--- src/rtl/axi_mm_pkg.sv ---
// Shared AXI4 memory-mapped constants, write-master FSM states and sizing helper.
package axi_mm_pkg;

  localparam logic [1:0] AXI_BURST_INCR = 2'b01;

  localparam logic [1:0] AXI_RESP_OKAY   = 2'b00;
  localparam logic [1:0] AXI_RESP_EXOKAY = 2'b01;
  localparam logic [1:0] AXI_RESP_SLVERR = 2'b10;
  localparam logic [1:0] AXI_RESP_DECERR = 2'b11;

  localparam int AXI_4K_BYTES = 4096;

  // Normal non-cacheable bufferable memory.
  localparam logic [3:0] AXI_CACHE_NC_BUF = 4'b0011;

  typedef enum logic [2:0] {
    ST_IDLE,
    ST_ADDR,
    ST_DATA,
    ST_DRAIN,
    ST_STATUS
  } axi_wr_state_t;

  // AXI size encoding: log2 of the bytes carried by one beat.
  function automatic logic [2:0] axi_size(input int data_width);
    return 3'($clog2(data_width / 8));
  endfunction

endpackage

--- src/rtl/axi_mm_if.sv ---
// AXI4 memory-mapped bundle with master and slave views.
interface axi_mm #(
  parameter int ADDR_WIDTH = 33,
  parameter int DATA_WIDTH = 512
);

  logic                    awvalid;
  logic                    awready;
  logic [ADDR_WIDTH-1:0]   awaddr;
  logic [7:0]              awlen;
  logic [2:0]              awsize;
  logic [1:0]              awburst;
  logic [3:0]              awcache;
  logic                    awlock;
  logic [2:0]              awprot;
  logic [3:0]              awqos;
  logic [3:0]              awregion;

  logic                    wvalid;
  logic                    wready;
  logic [DATA_WIDTH-1:0]   wdata;
  logic [DATA_WIDTH/8-1:0] wstrb;
  logic                    wlast;

  logic                    bvalid;
  logic                    bready;
  logic [1:0]              bresp;

  logic                    arvalid;
  logic                    arready;
  logic [ADDR_WIDTH-1:0]   araddr;
  logic [7:0]              arlen;
  logic [2:0]              arsize;
  logic [1:0]              arburst;

  logic                    rvalid;
  logic                    rready;
  logic [DATA_WIDTH-1:0]   rdata;
  logic [1:0]              rresp;
  logic                    rlast;

  modport master (
    output awvalid, awaddr, awlen, awsize, awburst, awcache, awlock, awprot, awqos, awregion,
    input  awready,
    output wvalid, wdata, wstrb, wlast,
    input  wready,
    input  bvalid, bresp,
    output bready,
    output arvalid, araddr, arlen, arsize, arburst,
    input  arready,
    input  rvalid, rdata, rresp, rlast,
    output rready
  );

  modport slave (
    input  awvalid, awaddr, awlen, awsize, awburst, awcache, awlock, awprot, awqos, awregion,
    output awready,
    input  wvalid, wdata, wstrb, wlast,
    output wready,
    output bvalid, bresp,
    input  bready,
    input  arvalid, araddr, arlen, arsize, arburst,
    output arready,
    output rvalid, rdata, rresp, rlast,
    input  rready
  );

endinterface

--- src/rtl/axi_burst_calc.sv ---
// Sizes the next INCR burst: the smallest of beats left, the burst cap and the
// beats remaining before the next 4 KiB boundary.
module axi_burst_calc
  import axi_mm_pkg::*;
#(
  parameter int DATA_WIDTH      = 512,
  parameter int MAX_BURST_BEATS = 64,
  parameter int BEATS_W         = 26
) (
  input  logic [11:0]        i_addr_lo,
  input  logic [BEATS_W-1:0] i_beats_left,
  output logic [8:0]         o_burst,
  output logic [7:0]         o_awlen
);

  localparam int         SZ        = int'(axi_size(DATA_WIDTH));
  localparam logic [8:0] MAX_BEATS = 9'(MAX_BURST_BEATS);

  logic [12:0] w_bytes_to_4k;
  logic [8:0]  w_beats_to_4k;
  logic [8:0]  w_cap;

  always_comb begin
    w_bytes_to_4k = 13'(AXI_4K_BYTES) - {1'b0, i_addr_lo};
    w_beats_to_4k = 9'(w_bytes_to_4k >> SZ);
    w_cap         = (w_beats_to_4k < MAX_BEATS) ? w_beats_to_4k : MAX_BEATS;
    o_burst       = (i_beats_left < BEATS_W'(w_cap)) ? 9'(i_beats_left) : w_cap;
    o_awlen       = 8'(o_burst - 9'd1);
  end

endmodule

--- src/rtl/axi_mm_write_master.sv ---
// Write-only AXI4 burst master: turns (addr, len) plus a stream payload into
// 4 KiB-safe INCR bursts and reports the worst write response per command.
module axi_mm_write_master
  import axi_mm_pkg::*;
#(
  parameter int DATA_WIDTH      = 512,
  parameter int ADDR_WIDTH      = 33,
  parameter int MAX_BURST_BEATS = 64,
  parameter int MAX_OUTSTANDING = 8
) (
  input  logic                  clk,
  input  logic                  rst,

  input  logic                  cmd_valid,
  output logic                  cmd_ready,
  input  logic [ADDR_WIDTH-1:0] cmd_addr,
  input  logic [31:0]           cmd_len,

  input  logic                  s_axis_tvalid,
  output logic                  s_axis_tready,
  input  logic [DATA_WIDTH-1:0] s_axis_tdata,

  axi_mm.master                 m_axi,

  output logic                  sts_valid,
  input  logic                  sts_ready,
  output logic [1:0]            sts_resp
);

  localparam logic [2:0] AW_SIZE = axi_size(DATA_WIDTH);
  localparam int         SZ      = int'(AW_SIZE);
  localparam int         BEATS_W = 32 - SZ;
  localparam int         OUT_W   = $clog2(MAX_OUTSTANDING + 1);

  axi_wr_state_t        r_state;
  axi_wr_state_t        w_state_next;
  logic [ADDR_WIDTH-1:0] r_addr;
  logic [BEATS_W-1:0]   r_beats_left;
  logic [8:0]           r_beat_cnt;
  logic [8:0]           r_burst;
  logic [OUT_W-1:0]     r_outstanding;
  logic [OUT_W-1:0]     w_outstanding_next;
  logic [1:0]           r_resp_acc;

  logic [8:0]           w_burst;
  logic [7:0]           w_awlen;
  logic                 w_cmd_hs;
  logic                 w_aw_hs;
  logic                 w_w_hs;
  logic                 w_last_hs;
  logic                 w_b_hs;

  axi_burst_calc #(
    .DATA_WIDTH      (DATA_WIDTH),
    .MAX_BURST_BEATS (MAX_BURST_BEATS),
    .BEATS_W         (BEATS_W)
  ) u_burst_calc (
    .i_addr_lo    (r_addr[11:0]),
    .i_beats_left (r_beats_left),
    .o_burst      (w_burst),
    .o_awlen      (w_awlen)
  );

  assign cmd_ready = (r_state == ST_IDLE) && !rst;

  assign m_axi.awvalid  = (r_state == ST_ADDR) && (r_outstanding < OUT_W'(MAX_OUTSTANDING));
  assign m_axi.awaddr   = r_addr;
  assign m_axi.awlen    = w_awlen;
  assign m_axi.awsize   = AW_SIZE;
  assign m_axi.awburst  = AXI_BURST_INCR;
  assign m_axi.awcache  = AXI_CACHE_NC_BUF;
  assign m_axi.awlock   = 1'b0;
  assign m_axi.awprot   = 3'd0;
  assign m_axi.awqos    = 4'd0;
  assign m_axi.awregion = 4'd0;

  // The W channel is a straight pass-through of the stream while in DATA.
  assign m_axi.wvalid   = (r_state == ST_DATA) && s_axis_tvalid;
  assign s_axis_tready  = (r_state == ST_DATA) && m_axi.wready;
  assign m_axi.wdata    = s_axis_tdata;
  assign m_axi.wstrb    = '1;
  assign m_axi.wlast    = (r_state == ST_DATA) && (r_beat_cnt == 9'd1);

  assign m_axi.bready   = 1'b1;

  assign m_axi.arvalid  = 1'b0;
  assign m_axi.araddr   = '0;
  assign m_axi.arlen    = 8'd0;
  assign m_axi.arsize   = AW_SIZE;
  assign m_axi.arburst  = AXI_BURST_INCR;
  assign m_axi.rready   = 1'b1;

  assign sts_valid = (r_state == ST_STATUS);
  assign sts_resp  = r_resp_acc;

  assign w_cmd_hs  = cmd_valid && cmd_ready;
  assign w_aw_hs   = m_axi.awvalid && m_axi.awready;
  assign w_w_hs    = m_axi.wvalid && m_axi.wready;
  assign w_last_hs = w_w_hs && m_axi.wlast;
  assign w_b_hs    = m_axi.bvalid;

  // NOTE: every signal written in always_comb gets a default first, so no path leaves it unassigned and no latch is inferred.
  always_comb begin
    w_outstanding_next = r_outstanding;
    if (w_aw_hs && !w_b_hs) begin
      w_outstanding_next = r_outstanding + OUT_W'(1);
    end else if (!w_aw_hs && w_b_hs) begin
      w_outstanding_next = r_outstanding - OUT_W'(1);
    end
  end

  always_comb begin
    w_state_next = r_state;
    unique case (r_state)
      ST_IDLE:   if (w_cmd_hs) w_state_next = ST_ADDR;
      ST_ADDR:   if (w_aw_hs)  w_state_next = ST_DATA;
      ST_DATA: begin
        if (w_last_hs) begin
          w_state_next = (r_beats_left == BEATS_W'(r_burst)) ? ST_DRAIN : ST_ADDR;
        end
      end
      // Leave as soon as the final response lands, even in this very cycle.
      ST_DRAIN:  if (w_outstanding_next == '0) w_state_next = ST_STATUS;
      ST_STATUS: if (sts_ready) w_state_next = ST_IDLE;
      default:   w_state_next = ST_IDLE;
    endcase
  end

  // NOTE: sequential state uses non-blocking assignments so every register samples pre-edge values, independent of statement order.
  always_ff @(posedge clk) begin
    if (rst) begin
      r_state       <= ST_IDLE;
      r_addr        <= '0;
      r_beats_left  <= '0;
      r_beat_cnt    <= '0;
      r_burst       <= '0;
      r_outstanding <= '0;
      r_resp_acc    <= AXI_RESP_OKAY;
    end else begin
      r_state       <= w_state_next;
      r_outstanding <= w_outstanding_next;

      if (w_cmd_hs) begin
        r_addr       <= cmd_addr;
        r_beats_left <= BEATS_W'(cmd_len >> SZ);
        r_resp_acc   <= AXI_RESP_OKAY;
      end else if (w_b_hs && (m_axi.bresp > r_resp_acc)) begin
        r_resp_acc   <= m_axi.bresp;
      end

      if (w_aw_hs) begin
        r_beat_cnt <= w_burst;
        r_burst    <= w_burst;
      end else if (w_w_hs) begin
        r_beat_cnt <= r_beat_cnt - 9'd1;
      end

      if (w_last_hs) begin
        r_addr       <= r_addr + (ADDR_WIDTH'(r_burst) << SZ);
        r_beats_left <= r_beats_left - BEATS_W'(r_burst);
      end
    end
  end

endmodule

--- src/flat_wrapper.sv ---
// flat-port wrapper written by rule: the top's interface ports become plain ports
module axi_mm_write_master_flat import axi_mm_pkg::*;
#(
  parameter int DATA_WIDTH      = 512,
  parameter int ADDR_WIDTH      = 33,
  parameter int MAX_BURST_BEATS = 64,
  parameter int MAX_OUTSTANDING = 8
)
  (clk, rst, cmd_valid, cmd_ready, cmd_addr, cmd_len, s_axis_tvalid, s_axis_tready, s_axis_tdata, sts_valid, sts_ready, sts_resp, m_axi_awvalid, m_axi_awaddr, m_axi_awlen, m_axi_awsize, m_axi_awburst, m_axi_awcache, m_axi_awlock, m_axi_awprot, m_axi_awqos, m_axi_awregion, m_axi_awready, m_axi_wvalid, m_axi_wdata, m_axi_wstrb, m_axi_wlast, m_axi_wready, m_axi_bvalid, m_axi_bresp, m_axi_bready, m_axi_arvalid, m_axi_araddr, m_axi_arlen, m_axi_arsize, m_axi_arburst, m_axi_arready, m_axi_rvalid, m_axi_rdata, m_axi_rresp, m_axi_rlast, m_axi_rready);
  axi_mm #(.ADDR_WIDTH(ADDR_WIDTH), .DATA_WIDTH(DATA_WIDTH)) m_axi_i ();
  input  logic clk;
  input  logic rst;
  input  logic cmd_valid;
  output logic cmd_ready;
  input  logic [ADDR_WIDTH-1:0] cmd_addr;
  input  logic [31:0] cmd_len;
  input  logic s_axis_tvalid;
  output logic s_axis_tready;
  input  logic [DATA_WIDTH-1:0] s_axis_tdata;
  output logic sts_valid;
  input  logic sts_ready;
  output logic [1:0] sts_resp;
  output wire logic [$bits(m_axi_i.awvalid)-1:0] m_axi_awvalid;
  output wire logic [$bits(m_axi_i.awaddr)-1:0] m_axi_awaddr;
  output wire logic [$bits(m_axi_i.awlen)-1:0] m_axi_awlen;
  output wire logic [$bits(m_axi_i.awsize)-1:0] m_axi_awsize;
  output wire logic [$bits(m_axi_i.awburst)-1:0] m_axi_awburst;
  output wire logic [$bits(m_axi_i.awcache)-1:0] m_axi_awcache;
  output wire logic [$bits(m_axi_i.awlock)-1:0] m_axi_awlock;
  output wire logic [$bits(m_axi_i.awprot)-1:0] m_axi_awprot;
  output wire logic [$bits(m_axi_i.awqos)-1:0] m_axi_awqos;
  output wire logic [$bits(m_axi_i.awregion)-1:0] m_axi_awregion;
  input wire logic [$bits(m_axi_i.awready)-1:0] m_axi_awready;
  output wire logic [$bits(m_axi_i.wvalid)-1:0] m_axi_wvalid;
  output wire logic [$bits(m_axi_i.wdata)-1:0] m_axi_wdata;
  output wire logic [$bits(m_axi_i.wstrb)-1:0] m_axi_wstrb;
  output wire logic [$bits(m_axi_i.wlast)-1:0] m_axi_wlast;
  input wire logic [$bits(m_axi_i.wready)-1:0] m_axi_wready;
  input wire logic [$bits(m_axi_i.bvalid)-1:0] m_axi_bvalid;
  input wire logic [$bits(m_axi_i.bresp)-1:0] m_axi_bresp;
  output wire logic [$bits(m_axi_i.bready)-1:0] m_axi_bready;
  output wire logic [$bits(m_axi_i.arvalid)-1:0] m_axi_arvalid;
  output wire logic [$bits(m_axi_i.araddr)-1:0] m_axi_araddr;
  output wire logic [$bits(m_axi_i.arlen)-1:0] m_axi_arlen;
  output wire logic [$bits(m_axi_i.arsize)-1:0] m_axi_arsize;
  output wire logic [$bits(m_axi_i.arburst)-1:0] m_axi_arburst;
  input wire logic [$bits(m_axi_i.arready)-1:0] m_axi_arready;
  input wire logic [$bits(m_axi_i.rvalid)-1:0] m_axi_rvalid;
  input wire logic [$bits(m_axi_i.rdata)-1:0] m_axi_rdata;
  input wire logic [$bits(m_axi_i.rresp)-1:0] m_axi_rresp;
  input wire logic [$bits(m_axi_i.rlast)-1:0] m_axi_rlast;
  output wire logic [$bits(m_axi_i.rready)-1:0] m_axi_rready;
  assign m_axi_awvalid = m_axi_i.awvalid;
  assign m_axi_awaddr = m_axi_i.awaddr;
  assign m_axi_awlen = m_axi_i.awlen;
  assign m_axi_awsize = m_axi_i.awsize;
  assign m_axi_awburst = m_axi_i.awburst;
  assign m_axi_awcache = m_axi_i.awcache;
  assign m_axi_awlock = m_axi_i.awlock;
  assign m_axi_awprot = m_axi_i.awprot;
  assign m_axi_awqos = m_axi_i.awqos;
  assign m_axi_awregion = m_axi_i.awregion;
  assign m_axi_i.awready = m_axi_awready;
  assign m_axi_wvalid = m_axi_i.wvalid;
  assign m_axi_wdata = m_axi_i.wdata;
  assign m_axi_wstrb = m_axi_i.wstrb;
  assign m_axi_wlast = m_axi_i.wlast;
  assign m_axi_i.wready = m_axi_wready;
  assign m_axi_i.bvalid = m_axi_bvalid;
  assign m_axi_i.bresp = m_axi_bresp;
  assign m_axi_bready = m_axi_i.bready;
  assign m_axi_arvalid = m_axi_i.arvalid;
  assign m_axi_araddr = m_axi_i.araddr;
  assign m_axi_arlen = m_axi_i.arlen;
  assign m_axi_arsize = m_axi_i.arsize;
  assign m_axi_arburst = m_axi_i.arburst;
  assign m_axi_i.arready = m_axi_arready;
  assign m_axi_i.rvalid = m_axi_rvalid;
  assign m_axi_i.rdata = m_axi_rdata;
  assign m_axi_i.rresp = m_axi_rresp;
  assign m_axi_i.rlast = m_axi_rlast;
  assign m_axi_rready = m_axi_i.rready;
  axi_mm_write_master #(.DATA_WIDTH(DATA_WIDTH), .ADDR_WIDTH(ADDR_WIDTH), .MAX_BURST_BEATS(MAX_BURST_BEATS), .MAX_OUTSTANDING(MAX_OUTSTANDING)) u_core (.clk(clk), .rst(rst), .cmd_valid(cmd_valid), .cmd_ready(cmd_ready), .cmd_addr(cmd_addr), .cmd_len(cmd_len), .s_axis_tvalid(s_axis_tvalid), .s_axis_tready(s_axis_tready), .s_axis_tdata(s_axis_tdata), .m_axi(m_axi_i), .sts_valid(sts_valid), .sts_ready(sts_ready), .sts_resp(sts_resp));
endmodule
--- config.mk ---
export PLATFORM = asap7
export DESIGN_NAME = axi_mm_write_master_flat
export DESIGN_NICKNAME = d
export VERILOG_FILES = /design/src/rtl/axi_mm_pkg.sv /design/src/rtl/axi_mm_if.sv /design/src/rtl/axi_burst_calc.sv /design/src/rtl/axi_mm_write_master.sv /design/src/flat_wrapper.sv
export SDC_FILE = /design/constraint.sdc
export NUM_CORES = 1
export LEC_CHECK = 0
export BUFFER_PORTS_ARGS = -buffer_cell BUFx2_ASAP7_75t_R
export CORE_AREA = 1 1 61.3 61.5
export CORNER = BC
export CTS_CLUSTER_DIAMETER = 50
export DETAILED_ROUTE_END_ITERATION = 7
export DIE_AREA = 0 0 62.3 62.5
export PLACE_DENSITY_LB_ADDON = 0.1
export SYNTH_ARGS = -nofsm -noshare
export SYNTH_HDL_FRONTEND = slang
export SYNTH_SLANG_ARGS = --single-unit
--- constraint.sdc ---
# times in ps, capacitances in fF
create_clock -name clk -period 730 [get_ports clk]
set_input_delay 73 -clock clk [delete_from_list [all_inputs] [get_ports clk]]
set_output_delay 73 -clock clk [all_outputs]
set_load 1 [all_outputs]
==> results of run 1 <==
==> cell families after synthesis <==
group / after synthesis / share of synthesized area (%)
buf+inv: 770 / 40.5
simple gates: 219 / 15.1
flops: 84 / 18.3
fa+ha+maj: 18 / 1.98
other cells: 2 / 0.0653
compound gates: 241 / 19.8
xor+xnor: 36 / 4.35
==> layout by cell type (no fill, tap or decap), types with 11 or more instances in the layout <==
cell type             instances
AND2x2_ASAP7_75t_R           48
AND3x1_ASAP7_75t_R           31
AND4x1_ASAP7_75t_R           22
AO21x1_ASAP7_75t_R           63
AO32x1_ASAP7_75t_R           34
AOI21x1_ASAP7_75t_R          20
BUFx2_ASAP7_75t_R           118
DFFHQNx1_ASAP7_75t_R         84
INVx1_ASAP7_75t_R            70
MAJx2_ASAP7_75t_R            14
NAND2x1_ASAP7_75t_R          29
NOR2x1_ASAP7_75t_R           36
OA211x2_ASAP7_75t_R          11
OA21x2_ASAP7_75t_R           71
OAI22x1_ASAP7_75t_R          13
OR2x2_ASAP7_75t_R            11
OR3x1_ASAP7_75t_R            17
TIEHIx1_ASAP7_75t_R          74
TIELOx1_ASAP7_75t_R          60
XNOR2x2_ASAP7_75t_R          22
==> cells in the mapped netlist, types with 3 or more instances <==
master,instances,area share [%]
NOR2x1_ASAP7_75t_R,36,2.3
AND2x2_ASAP7_75t_R,48,3.1
MAJx2_ASAP7_75t_R,14,1.4
OAI21x1_ASAP7_75t_R,9,0.78
NAND2x1_ASAP7_75t_R,29,1.9
INVx1_ASAP7_75t_R,71,2.3
AO221x1_ASAP7_75t_R,3,0.33
AND5x1_ASAP7_75t_R,9,0.78
AND3x1_ASAP7_75t_R,31,2.0
OA21x2_ASAP7_75t_R,71,5.4
AOI211x1_ASAP7_75t_R,8,1.0
AND3x2_ASAP7_75t_R,4,0.30
XNOR2x1_ASAP7_75t_R,3,0.39
AO21x1_ASAP7_75t_R,63,4.1
OA211x2_ASAP7_75t_R,11,0.96
AO32x1_ASAP7_75t_R,34,3.0
BUFx2_ASAP7_75t_R,694,38
OR4x1_ASAP7_75t_R,4,0.30
OR2x2_ASAP7_75t_R,11,0.72
XOR2x2_ASAP7_75t_R,10,1.2
DFFHQNx1_ASAP7_75t_R,84,18
AND4x1_ASAP7_75t_R,22,1.7
FAx1_ASAP7_75t_R,4,0.61
OAI22x1_ASAP7_75t_R,13,1.4
AOI21x1_ASAP7_75t_R,20,1.7
AOI22x1_ASAP7_75t_R,3,0.33
XNOR2x2_ASAP7_75t_R,22,2.6
OR3x1_ASAP7_75t_R,17,1.1
==> routing by layer <==
layer  vias up  wire (um)  global-route usage [%]
M7           -        166                   0.415
M6          32        173                   0.463
M5         244       1630                    2.80
M4         837       1790                    2.97
M3         653       2590                    3.29
M2        4363       2570                    3.98
M1        2841          -                       -
==> critical path: stages (launching register included) <==
cell	delay, ps
DFFHQNx1_ASAP7_75t_R	44
AND4x2_ASAP7_75t_R	46
AND3x2_ASAP7_75t_R	40
XOR2x1_ASAP7_75t_R	20
AND2x2_ASAP7_75t_R	19
AO21x1_ASAP7_75t_R	21
AO32x1_ASAP7_75t_R	22
OR3x1_ASAP7_75t_R	32
AND3x2_ASAP7_75t_R	28
AND3x2_ASAP7_75t_R	25
BUFx2_ASAP7_75t_R	16
==> how the worst max path moves through the flow <==
stage                              end  depth (start not counted)              startpoint
2_1_floorplan           m_axi_awlen[7]                         11  u_core.r_beats_left[1]
3_3_place_gp   u_core.m_axi.awaddr[11]                          9                     rst
3_5_place_dp   u_core.m_axi.awaddr[23]                         10                     rst
4_1_cts                 m_axi_awlen[6]                         10  u_core.r_beats_left[7]
5_1_grt                 m_axi_awlen[7]                         10  u_core.m_axi.awaddr[1]
6_report                m_axi_awlen[6]                         10  u_core.m_axi.awaddr[1]
==> cell type report <==
cell class | instances | area (um2)
clock inverter | 3 | 0.539
fill | 12600 | 3510
multi-input combinational | 514 | 55.2
tie | 134 | 5.86
sequential | 84 | 24.5
timing repair buffer | 124 | 9.20
inverter | 72 | 3.18
clock buffer | 12 | 4.45
tap | 671 | 19.6
==> registers in the layout, summed over array words and instances (netlist names) <==
register              count
u_core.sts_resp           2
u_core.m_axi.awaddr      33
u_core.r_outstanding      4
u_core.r_beat_cnt         9
u_core.r_beats_left      26
u_core.r_state            3
u_core.r_burst            7
==> power by group through the flow <==
stage	Sequential [uW]	Clock (uW)	Combinational, uW
2_1_floorplan	211	0	254
3_3_place_gp	221	0	230
3_5_place_dp	220	0	228
4_1_cts	215	298	229
5_1_grt	216	303	238
6_report	214	285	219
==> through the flow <==
step | instance area [um2] | worst slack, ps | instances
2_1_floorplan | 140 | 376 | 1502
3_3_place_gp | 118 | 231 | 1599
3_5_place_dp | 118 | 230 | 1599
4_1_cts | 123 | 248 | 1614
5_1_grt | 123 | 244 | 1614
6_report | 123 | 274 | 1614
==> impl_metrics.prom, run 1 <==
# TYPE chip_impl_metric gauge
chip_impl_info{name="worst-setup-path-type",value="reg -> out"} 1
chip_impl_metric{name="worst_skew_pair.late_latency",unit="ps"} 52
chip_impl_metric{name="worst_clock_skew",unit="ps"} 9.31
chip_impl_metric{name="synth.avg_cell_area",unit="um2"} 0.0978
chip_impl_metric{name="ys.warnings.count",unit=""} 1
chip_impl_metric{name="final.period_utilization",unit="%"} 62.5
chip_impl_info{name="holdCritPathClass",value="in -> reg"} 1
chip_impl_metric{name="grt_overflow_total",unit=""} 0
chip_impl_metric{name="drive_above_1_share",unit="%"} 36.3
chip_impl_metric{name="ir_drop",unit="uV"} 2030
chip_impl_info{name="cts_tree",value="built"} 1
chip_impl_metric{name="totalPowerFinal",unit="uW"} 717
chip_impl_metric{name="cts_resized",unit=""} 0
chip_impl_metric{name="final_antenna_net_count",unit=""} 0
chip_impl_metric{name="whs_path_depth",unit=""} 2
chip_impl_metric{name="worst-path-max-fanout",unit=""} 12
chip_impl_metric{name="starting_density_of_the_core",unit="%"} 3.69
chip_impl_metric{name="syn_inst",unit=""} 1370
chip_impl_metric{name="reg2regPathDepth",unit=""} 8
chip_impl_info{name="postSynth.topFlopCell",value="DFFHQNx1_ASAP7_75t_R"} 1
chip_impl_metric{name="clock_tree.htree_level_count",unit=""} 3
chip_impl_metric{name="final_core_utilization",unit="%"} 3.38
chip_impl_metric{name="power.sequential.fraction",unit="%"} 29.8
chip_impl_metric{name="synth.yosys.seq_area_share",unit="%"} 18.3
chip_impl_metric{name="cts_made_buffers",unit=""} 9
chip_impl_metric{name="firstDrtPassIters",unit=""} 4
chip_impl_info{name="timing.hold.worst_endpoint",value="u_core.m_axi.awaddr[1]"} 1
chip_impl_metric{name="fp.dieW",unit="um"} 62.3
chip_impl_metric{name="net_total_in_the_final_layout",unit=""} 2047
chip_impl_info{name="rr_startpoint",value="u_core.r_state[1]"} 1
chip_impl_metric{name="final.hold.worst_slack",unit="ps"} 31.4
chip_impl_metric{name="die-area",unit="um2"} 3890
chip_impl_metric{name="pleak",unit="uW"} 0.0670
chip_impl_metric{name="intPower",unit="uW"} 482
chip_impl_metric{name="finalCriticalPeriod",unit="ps"} 456
chip_impl_metric{name="final_routed_wirelength_across_all_metal_layers",unit="um"} 8920
chip_impl_metric{name="buffer_count_from_post_cts_setup_fixing",unit=""} 0
chip_impl_info{name="outcome",value="completed"} 1
chip_impl_metric{name="finalSetupViolCount",unit=""} 0
chip_impl_metric{name="mappedNetlistArea",unit="um2"} 134
chip_impl_metric{name="antennaDiodeCount",unit=""} 0
chip_impl_metric{name="postSynthRegisterBits",unit=""} 84
chip_impl_metric{name="grt_start_max_net_pins",unit=""} 40
chip_impl_metric{name="first_global_vias",unit=""} 8261
chip_impl_metric{name="number_of_i_o_port_buffers",unit=""} 117
chip_impl_metric{name="timing.reg2reg.setup_slack",unit="ps"} 349
chip_impl_info{name="setup.worst_path.end_class",value="output pin"} 1
chip_impl_metric{name="measured_slew_at_the_worst_slew_check_pin",unit="ps"} 151
chip_impl_metric{name="total_switching_power",unit="uW"} 235
chip_impl_metric{name="ctsLongestPathBuffers",unit=""} 2
chip_impl_metric{name="global_route_wire_length_before_repair",unit="um"} 10400
chip_impl_info{name="worstHoldStart",value="cmd_addr[1]"} 1
chip_impl_metric{name="drt_iter0_markers",unit=""} 125
chip_impl_metric{name="switching_part_of_the_total",unit="%"} 32.7
chip_impl_metric{name="cts_num_sinks",unit=""} 84
chip_impl_metric{name="drv.max_cap_violation_count",unit=""} 0
chip_impl_metric{name="path_clk_slew",unit="ps"} 23
chip_impl_metric{name="worst_ep_required_time",unit="ps"} 657
chip_impl_metric{name="detail_route.drc_violations",unit=""} 0
chip_impl_metric{name="fmaxAchievable",unit="MHz"} 2190
chip_impl_info{name="worst_setup_path_start_kind",value="flip-flop"} 1
chip_impl_info{name="r2r_end",value="u_core.r_beats_left[14]"} 1
chip_impl_info{name="root_buffer",value="BUFx16f_ASAP7_75t_R"} 1
chip_impl_metric{name="combinationalPowerShare",unit="%"} 30.5
chip_impl_metric{name="ys_types",unit=""} 43
chip_impl_metric{name="global_route.usage.total",unit="%"} 2.63
chip_impl_metric{name="cts_hold_buffers",unit=""} 0
chip_impl_metric{name="signal_arrival_time_at_the_worst_endpoint",unit="ps"} 383
chip_impl_metric{name="floorplan.die.height",unit="um"} 62.5
chip_impl_metric{name="placement_rows",unit=""} 223
chip_impl_metric{name="final_hold_viol_count",unit=""} 0
chip_impl_metric{name="max_slew_margin",unit="%"} 52.8
chip_impl_metric{name="drt-vias-per-instance",unit=""} 5.56
chip_impl_metric{name="wire_per_inst",unit="um"} 5.52
chip_impl_metric{name="syn2layout_area_growth",unit="%"} -8.59
chip_impl_metric{name="drv_slew",unit=""} 0
chip_impl_metric{name="clock_power_share",unit="%"} 39.7
chip_impl_metric{name="ios",unit=""} 1799
chip_impl_metric{name="fin_tns_setup",unit="ps"} 0
chip_impl_metric{name="postSynth.asyncResetShare",unit="%"} 0
chip_impl_info{name="grt_setup_unrepaired",value="false"} 1
chip_impl_metric{name="vias",unit=""} 8970
chip_impl_metric{name="gp_congestion",unit=""} 0.504
chip_impl_metric{name="hpwlAfterDp",unit="um"} 7570
chip_impl_metric{name="fp.coreArea",unit="um2"} 3630
chip_impl_metric{name="power_density_normalized_to_cell_area",unit="nW/um2"} 5850
No activity file was read; power rests on OpenSTA's default activity.
==> run 2: changes to the inputs <==
--- a/config.mk
+++ b/config.mk
@@ -6,11 +6,11 @@
 export NUM_CORES = 1
 export LEC_CHECK = 0
 export BUFFER_PORTS_ARGS = -buffer_cell BUFx2_ASAP7_75t_R
-export CORE_AREA = 1 1 61.3 61.5
+export CORE_AREA = 1 1 60.9 61.1
 export CORNER = BC
 export CTS_CLUSTER_DIAMETER = 50
 export DETAILED_ROUTE_END_ITERATION = 7
-export DIE_AREA = 0 0 62.3 62.5
+export DIE_AREA = 0 0 61.9 62.1
 export PLACE_DENSITY_LB_ADDON = 0.1
 export SYNTH_ARGS = -nofsm -noshare
 export SYNTH_HDL_FRONTEND = slang
==> constraint.sdc (replaced) <==
# times in ps, capacitances in fF
create_clock -name clk -period 380 [get_ports clk]
set_input_delay 38 -clock clk [delete_from_list [all_inputs] [get_ports clk]]
set_output_delay 38 -clock clk [all_outputs]
set_load 1 [all_outputs]
==> impl_metrics.prom, run 2 (synthesis results as in run 1) <==
# TYPE chip_impl_metric gauge
chip_impl_metric{name="final_hold_viol_count",unit=""} 0
chip_impl_metric{name="finalCriticalPeriod",unit="ps"} 384
chip_impl_metric{name="fp.dieW",unit="um"} 61.9
chip_impl_metric{name="first_global_vias",unit=""} 8556
chip_impl_metric{name="power_density_normalized_to_cell_area",unit="nW/um2"} 10300
chip_impl_metric{name="detail_route.drc_violations",unit=""} 0
chip_impl_metric{name="path_clk_slew",unit="ps"} 14
chip_impl_metric{name="worst_ep_required_time",unit="ps"} 342
chip_impl_metric{name="cts_num_sinks",unit=""} 84
chip_impl_metric{name="pleak",unit="uW"} 0.0754
chip_impl_metric{name="pre_cts_slack",unit="ps"} 16.7
chip_impl_metric{name="starting_density_of_the_core",unit="%"} 3.74
chip_impl_metric{name="global_route.usage.total",unit="%"} 2.68
chip_impl_metric{name="measured_slew_at_the_worst_slew_check_pin",unit="ps"} 151
chip_impl_info{name="rr_startpoint",value="u_core.m_axi.awaddr[6]"} 1
chip_impl_metric{name="wire_per_inst",unit="um"} 5.35
chip_impl_info{name="layout_common_cells",value="BUFx2_ASAP7_75t_R (114), DFFHQNx1_ASAP7_75t_R (80), TIEHIx1_ASAP7_75t_R (74)"} 1
chip_impl_metric{name="drv_slew",unit=""} 0
chip_impl_info{name="critPathLaunch",value="u_core.m_axi.awaddr[0]"} 1
chip_impl_info{name="mostFrequentLayoutCell",value="BUFx2_ASAP7_75t_R"} 1
chip_impl_metric{name="signal_arrival_time_at_the_worst_endpoint",unit="ps"} 346
chip_impl_metric{name="drv.max_cap_violation_count",unit=""} 0
chip_impl_info{name="setup.worst_path.end_class",value="output pin"} 1
chip_impl_metric{name="clock_tree.htree_level_count",unit=""} 3
chip_impl_metric{name="max_reg_flops",unit=""} 33
chip_impl_metric{name="drt-vias-per-instance",unit=""} 5.43
chip_impl_info{name="cts_tree",value="built"} 1
chip_impl_metric{name="ctsLongestPathBuffers",unit=""} 2
chip_impl_metric{name="final.period_utilization",unit="%"} 101
chip_impl_metric{name="vias",unit=""} 9103
chip_impl_metric{name="drt_iter0_markers",unit=""} 120
chip_impl_metric{name="syn2layout_area_growth",unit="%"} -3.63
chip_impl_metric{name="ios",unit=""} 1799
chip_impl_metric{name="grt_start_max_net_pins",unit=""} 58
chip_impl_info{name="violations",value="setup timing"} 1
chip_impl_metric{name="worst-path-max-fanout",unit=""} 6
chip_impl_metric{name="global_route_wire_length_before_repair",unit="um"} 10500
chip_impl_metric{name="final_antenna_net_count",unit=""} 0
chip_impl_info{name="worstHoldStart",value="cmd_addr[4]"} 1
chip_impl_metric{name="ir_drop",unit="uV"} 2830
chip_impl_metric{name="floorplan.die.height",unit="um"} 62.1
chip_impl_metric{name="gp_congestion",unit=""} 0.505
chip_impl_metric{name="fp.coreArea",unit="um2"} 3590
chip_impl_metric{name="placement_rows",unit=""} 222
chip_impl_metric{name="final_routed_wirelength_across_all_metal_layers",unit="um"} 8970
chip_impl_info{name="root_buffer",value="BUFx16f_ASAP7_75t_R"} 1
chip_impl_metric{name="hpwlAfterDp",unit="um"} 7820
chip_impl_metric{name="totalPowerFinal",unit="uW"} 1340
chip_impl_metric{name="number_of_i_o_port_buffers",unit=""} 117
chip_impl_info{name="worst-setup-path-type",value="reg -> out"} 1
chip_impl_metric{name="placed_cell_area",unit="um2"} 122
chip_impl_metric{name="grt_overflow_total",unit=""} 0
chip_impl_metric{name="cts_made_buffers",unit=""} 9
chip_impl_metric{name="design_area",unit="um2"} 129
chip_impl_metric{name="max_slew_margin",unit="%"} 52.7
chip_impl_info{name="grt_setup_unrepaired",value="true"} 1
chip_impl_metric{name="worst_skew_pair.late_latency",unit="ps"} 48
chip_impl_metric{name="drive_above_1_share",unit="%"} 41.7
chip_impl_metric{name="final.setup.worst_slack",unit="ps"} -4.32
chip_impl_metric{name="worst_clock_skew",unit="ps"} 9.15
chip_impl_metric{name="net_total_in_the_final_layout",unit=""} 2112
chip_impl_metric{name="finalSetupViolCount",unit=""} 3
chip_impl_metric{name="die-area",unit="um2"} 3840
chip_impl_metric{name="antennaDiodeCount",unit=""} 0
chip_impl_info{name="outcome",value="finished with violations"} 1
chip_impl_metric{name="final.hold.worst_slack",unit="ps"} 8.68
chip_impl_metric{name="fmaxAchievable",unit="MHz"} 2600
chip_impl_info{name="worst_setup_path_start_kind",value="flip-flop"} 1
chip_impl_metric{name="firstDrtPassIters",unit=""} 4
chip_impl_info{name="holdCritPathClass",value="in -> reg"} 1
run 2: path summary, 6_finish.rpt:
kind / depth (start not counted) / slack [ps] / end
worst max-delay path: 13 / -4 / m_axi_awlen[6]
worst min-delay path: 2 / 9 / u_core.m_axi.awaddr[4]
worst max register to register: 13 / 38 / u_core.m_axi.awaddr[18]
worst min register to register: 1 / 41 / u_core.r_burst[1]
run 2: final cells by class:
cell class	instances	area [um2]
well taps	668	19.5
clock inverters	7	1.24
tie cells	134	5.86
fillers	12400	3460
multi-input cells	514	56.2
repair buffers	189	15.8
clock buffers	9	2.89
inverters	72	3.18
flip-flops and latches	84	24.6
run 2: routing by layer:
layer | wire (um) | share of wire, % | track usage [%]
M3 | 2470 | 28 | 3.20
M2 | 2430 | 27 | 3.86
M5 | 1690 | 19 | 3.00
M7 | 24 | 0.27 | 0.0616
M6 | 144 | 1.6 | 0.422
M4 | 2210 | 25 | 3.61
run 2: what timing repair did:
action	4_1_cts	5_1_grt
pin swaps	14	5
hold endpoints to repair	5	0
setup buffers	9	8
gates resized for setup	36	5
gates cloned	0	0
endpoints found under the setup margin	8	8
hold buffers	5	0
run 2: report_power, final:
| group | internal [uW] | leakage [uW] | switching, uW |
|---|---|---|---|
| combinational | 249 | 0.0578 | 239 |
| clock | 234 | 0.00372 | 208 |
| sequential | 372 | 0.0139 | 32.5 |
run 2: per-stage QoR:
step                std cells  utilization, %  setup TNS [ps]
floorplan                1502               -               0
global placement         1639            3.39               0
detailed placement       1639            3.39               0
CTS                      1669            3.58            -128
global route             1677            3.60            -145
finish                   1677            3.60           -10.2
run 2: worst max-delay path, stage by stage (launching register included):
cell                  delay, ps
DFFHQNx1_ASAP7_75t_R         41
AND4x2_ASAP7_75t_R           36
BUFx6f_ASAP7_75t_R           20
NAND2x2_ASAP7_75t_R           7
BUFx6f_ASAP7_75t_R           12
AND4x1_ASAP7_75t_R           11
OR5x1_ASAP7_75t_R            39
NAND2x2_ASAP7_75t_R          16
BUFx3_ASAP7_75t_R            15
AOI211x1_ASAP7_75t_R         12
AO211x2_ASAP7_75t_R          23
AND3x4_ASAP7_75t_R           21
AND3x4_ASAP7_75t_R           19
BUFx6f_ASAP7_75t_R           15
==> run 3: changes to the inputs <==
--- a/config.mk
+++ b/config.mk
@@ -8,6 +8,7 @@
 export BUFFER_PORTS_ARGS = -buffer_cell BUFx2_ASAP7_75t_R
 export CORE_AREA = 1 1 60.9 61.1
 export CORNER = BC
+export CTS_BUF_LIST = BUFx4_ASAP7_75t_R BUFx8_ASAP7_75t_R
 export CTS_CLUSTER_DIAMETER = 50
 export DETAILED_ROUTE_END_ITERATION = 7
 export DIE_AREA = 0 0 61.9 62.1
@@ -15,3 +16,4 @@
 export SYNTH_ARGS = -nofsm -noshare
 export SYNTH_HDL_FRONTEND = slang
 export SYNTH_SLANG_ARGS = --single-unit
+export TNS_END_PERCENT = 5
==> impl_metrics.prom, run 3 (synthesis results as in run 1) <==
# TYPE chip_impl_metric gauge
chip_impl_metric{name="die-area",unit="um2"} 3840
chip_impl_metric{name="worst-path-max-fanout",unit=""} 6
chip_impl_metric{name="gp_congestion",unit=""} 0.505
chip_impl_metric{name="detail_route.drc_violations",unit=""} 0
chip_impl_metric{name="drive_above_1_share",unit="%"} 41.0
chip_impl_metric{name="final.setup.worst_slack",unit="ps"} -10.1
chip_impl_metric{name="cts_num_sinks",unit=""} 84
chip_impl_metric{name="ios",unit=""} 1799
chip_impl_metric{name="total_switching_power",unit="uW"} 456
chip_impl_metric{name="switching_part_of_the_total",unit="%"} 38.1
chip_impl_info{name="grt_setup_unrepaired",value="true"} 1
chip_impl_metric{name="combinationalPowerShare",unit="%"} 40.1
chip_impl_info{name="cts_tree",value="built"} 1
chip_impl_metric{name="global_route_wire_length_before_repair",unit="um"} 10500
chip_impl_metric{name="drt-vias-per-instance",unit=""} 5.45
chip_impl_info{name="slowest_stage",value="DFFHQNx1_ASAP7_75t_R"} 1
chip_impl_metric{name="cts_made_buffers",unit=""} 9
chip_impl_info{name="path_common_cell",value="BUFx6f_ASAP7_75t_R"} 1
chip_impl_metric{name="firstDrtPassIters",unit=""} 3
chip_impl_metric{name="wire_per_inst",unit="um"} 5.38
chip_impl_metric{name="design_area",unit="um2"} 127
chip_impl_metric{name="power.sequential.fraction",unit="%"} 33.6
chip_impl_metric{name="antennaDiodeCount",unit=""} 0
chip_impl_metric{name="vias",unit=""} 9094
chip_impl_metric{name="finalCriticalPeriod",unit="ps"} 390
chip_impl_metric{name="starting_density_of_the_core",unit="%"} 3.74
chip_impl_metric{name="floorplan.die.height",unit="um"} 62.1
chip_impl_metric{name="hpwlAfterDp",unit="um"} 7820
chip_impl_info{name="crit_path_max_delay_family",value="simple AND/OR/NAND/NOR gates"} 1
chip_impl_metric{name="power_density_normalized_to_cell_area",unit="nW/um2"} 9450
chip_impl_metric{name="clock_tree.htree_level_count",unit=""} 3
chip_impl_metric{name="final_hold_viol_count",unit=""} 0
chip_impl_metric{name="worst_ep_required_time",unit="ps"} 342
chip_impl_metric{name="first_global_vias",unit=""} 8557
chip_impl_metric{name="placement_rows",unit=""} 222
chip_impl_metric{name="drt_iter0_markers",unit=""} 132
chip_impl_info{name="setup.worst_path.end_class",value="output pin"} 1
chip_impl_info{name="worst-setup-path-type",value="reg -> out"} 1
chip_impl_metric{name="worst_skew_pair.late_latency",unit="ps"} 52
chip_impl_metric{name="path_clk_slew",unit="ps"} 19
chip_impl_metric{name="syn2layout_area_growth",unit="%"} -5.53
chip_impl_metric{name="final_core_utilization",unit="%"} 3.53
chip_impl_info{name="holdCritPathClass",value="in -> reg"} 1
chip_impl_info{name="worst_setup_path_start_kind",value="flip-flop"} 1
chip_impl_metric{name="number_of_i_o_port_buffers",unit=""} 117
chip_impl_metric{name="final_antenna_net_count",unit=""} 0
chip_impl_metric{name="fmaxAchievable",unit="MHz"} 2560
chip_impl_metric{name="drv.max_cap_violation_count",unit=""} 0
chip_impl_metric{name="finalSetupViolCount",unit=""} 7
chip_impl_metric{name="placed_cell_area",unit="um2"} 122
chip_impl_metric{name="intPower",unit="uW"} 741
chip_impl_metric{name="final.period_utilization",unit="%"} 103
chip_impl_metric{name="worst_clock_skew",unit="ps"} 7.67
chip_impl_info{name="layout_common_cells",value="BUFx2_ASAP7_75t_R (115), DFFHQNx1_ASAP7_75t_R (81), TIEHIx1_ASAP7_75t_R (74)"} 1
chip_impl_metric{name="grt_start_max_net_pins",unit=""} 58
chip_impl_info{name="outcome",value="finished with violations"} 1
chip_impl_metric{name="fp.coreArea",unit="um2"} 3590
chip_impl_info{name="mostFrequentLayoutCell",value="BUFx2_ASAP7_75t_R"} 1
chip_impl_metric{name="signal_arrival_time_at_the_worst_endpoint",unit="ps"} 352
chip_impl_info{name="timing.critical_path.cells",value="AND4x2 -> BUFx6f -> NAND2x2 -> BUFx6f -> AND4x1 -> OR5x1 -> NAND2x2 -> BUFx3 -> AOI211x1 -> AO211x2 -> AND3x4 -> AND3x4 -> BUFx6f"} 1
chip_impl_metric{name="max_stage_delay",unit="ps"} 42
chip_impl_metric{name="fp.dieW",unit="um"} 61.9
chip_impl_metric{name="n_fill_cell",unit=""} 12400
chip_impl_metric{name="pleak",unit="uW"} 0.0723
chip_impl_metric{name="pre_cts_slack",unit="ps"} 16.7
chip_impl_metric{name="net_total_in_the_final_layout",unit=""} 2104
chip_impl_info{name="violations",value="setup timing"} 1
chip_impl_metric{name="final_routed_wirelength_across_all_metal_layers",unit="um"} 8970
chip_impl_info{name="root_buffer",value="BUFx8_ASAP7_75t_R"} 1
chip_impl_metric{name="max_reg_flops",unit=""} 33
chip_impl_metric{name="totalPowerFinal",unit="uW"} 1200
chip_impl_metric{name="worstPathBufferInverterCount",unit=""} 4
chip_impl_metric{name="ctsLongestPathBuffers",unit=""} 2
chip_impl_metric{name="clock_power_share",unit="%"} 26.3
chip_impl_metric{name="drv_slew",unit=""} 0
chip_impl_metric{name="ir_drop",unit="uV"} 2140
chip_impl_metric{name="max_slew_margin",unit="%"} 52.0
chip_impl_metric{name="global_route.usage.total",unit="%"} 2.68
chip_impl_metric{name="measured_slew_at_the_worst_slew_check_pin",unit="ps"} 154
chip_impl_metric{name="grt_overflow_total",unit=""} 0
==> run 3: cell types whose count changed in the layout (fill, tap and decap cells not counted), sizes merged <==
cell / before / now
BUF: 198 / 190
==> run 3: worst paths after layout <==
kind,start,slack (ps),cells past startpoint,endpoint
setup / recovery,u_core.m_axi.awaddr[0],-10,13,m_axi_awlen[6]
hold / removal,cmd_addr[27],5,3,u_core.m_axi.awaddr[27]
setup reg to reg,u_core.m_axi.awaddr[6],46,12,u_core.m_axi.awaddr[18]
hold reg to reg,u_core.r_burst[1],41,1,u_core.r_burst[1]
==> run 3: cell type report <==
| cell class | count | area, um2 | share of cell area (%) |
|---|---|---|---|
| clock buffer | 9 | 1.57 | 1.24 |
| multi-input combinational | 514 | 55.7 | 44.0 |
| inverter | 72 | 3.18 | 2.51 |
| tap | 668 | 19.5 | 15.4 |
| clock inverter | 7 | 1.24 | 0.979 |
| sequential | 84 | 24.5 | 19.4 |
| tie | 134 | 5.86 | 4.63 |
| timing repair buffer | 181 | 15.1 | 11.9 |
==> run 3: through the flow <==
stage	cells	hold slack [ps]	setup TNS, ps
after floorplan	1502	37.5	0
after global placement	1639	41.7	0
after detailed placement	1639	40.9	0
after CTS	1668	0.277	-168
after global routing	1669	0.901	-215
final	1669	5.32	-36.6
==> run 3: timing repair <==
action,in CTS,in global routing
hold buffers,6,0
pin swaps,10,3
setup endpoints to repair,8,8
setup buffers,7,1
resized for setup,26,9
endpoints found under the hold margin,6,0
cloned,0,0
==> run 3: power by group through the flow <==
stage	clock network, uW	logic, uW	registers, uW
after detailed placement	0	468	417
final	314	480	403
after global placement	0	472	418
after CTS	336	496	405
after global routing	347	522	406
after floorplan	0	489	405
==> run 3: tightest hold or removal path, delay by kind of cell <==
family | cells | cell delay [ps]
buffers and inverters | 1 | 12
AOI/OAI and AO/OA | 2 | 16
==> run 3: per-layer routing <==
metal | vias up | wire length [um] | global-route usage (%)
M6 | 10 | 144 | 0.422
M3 | 597 | 2470 | 3.20
M5 | 180 | 1690 | 3.00
M1 | 2956 | - | -
M4 | 910 | 2210 | 3.61
M2 | 4441 | 2430 | 3.86
M7 | - | 24 | 0.0616
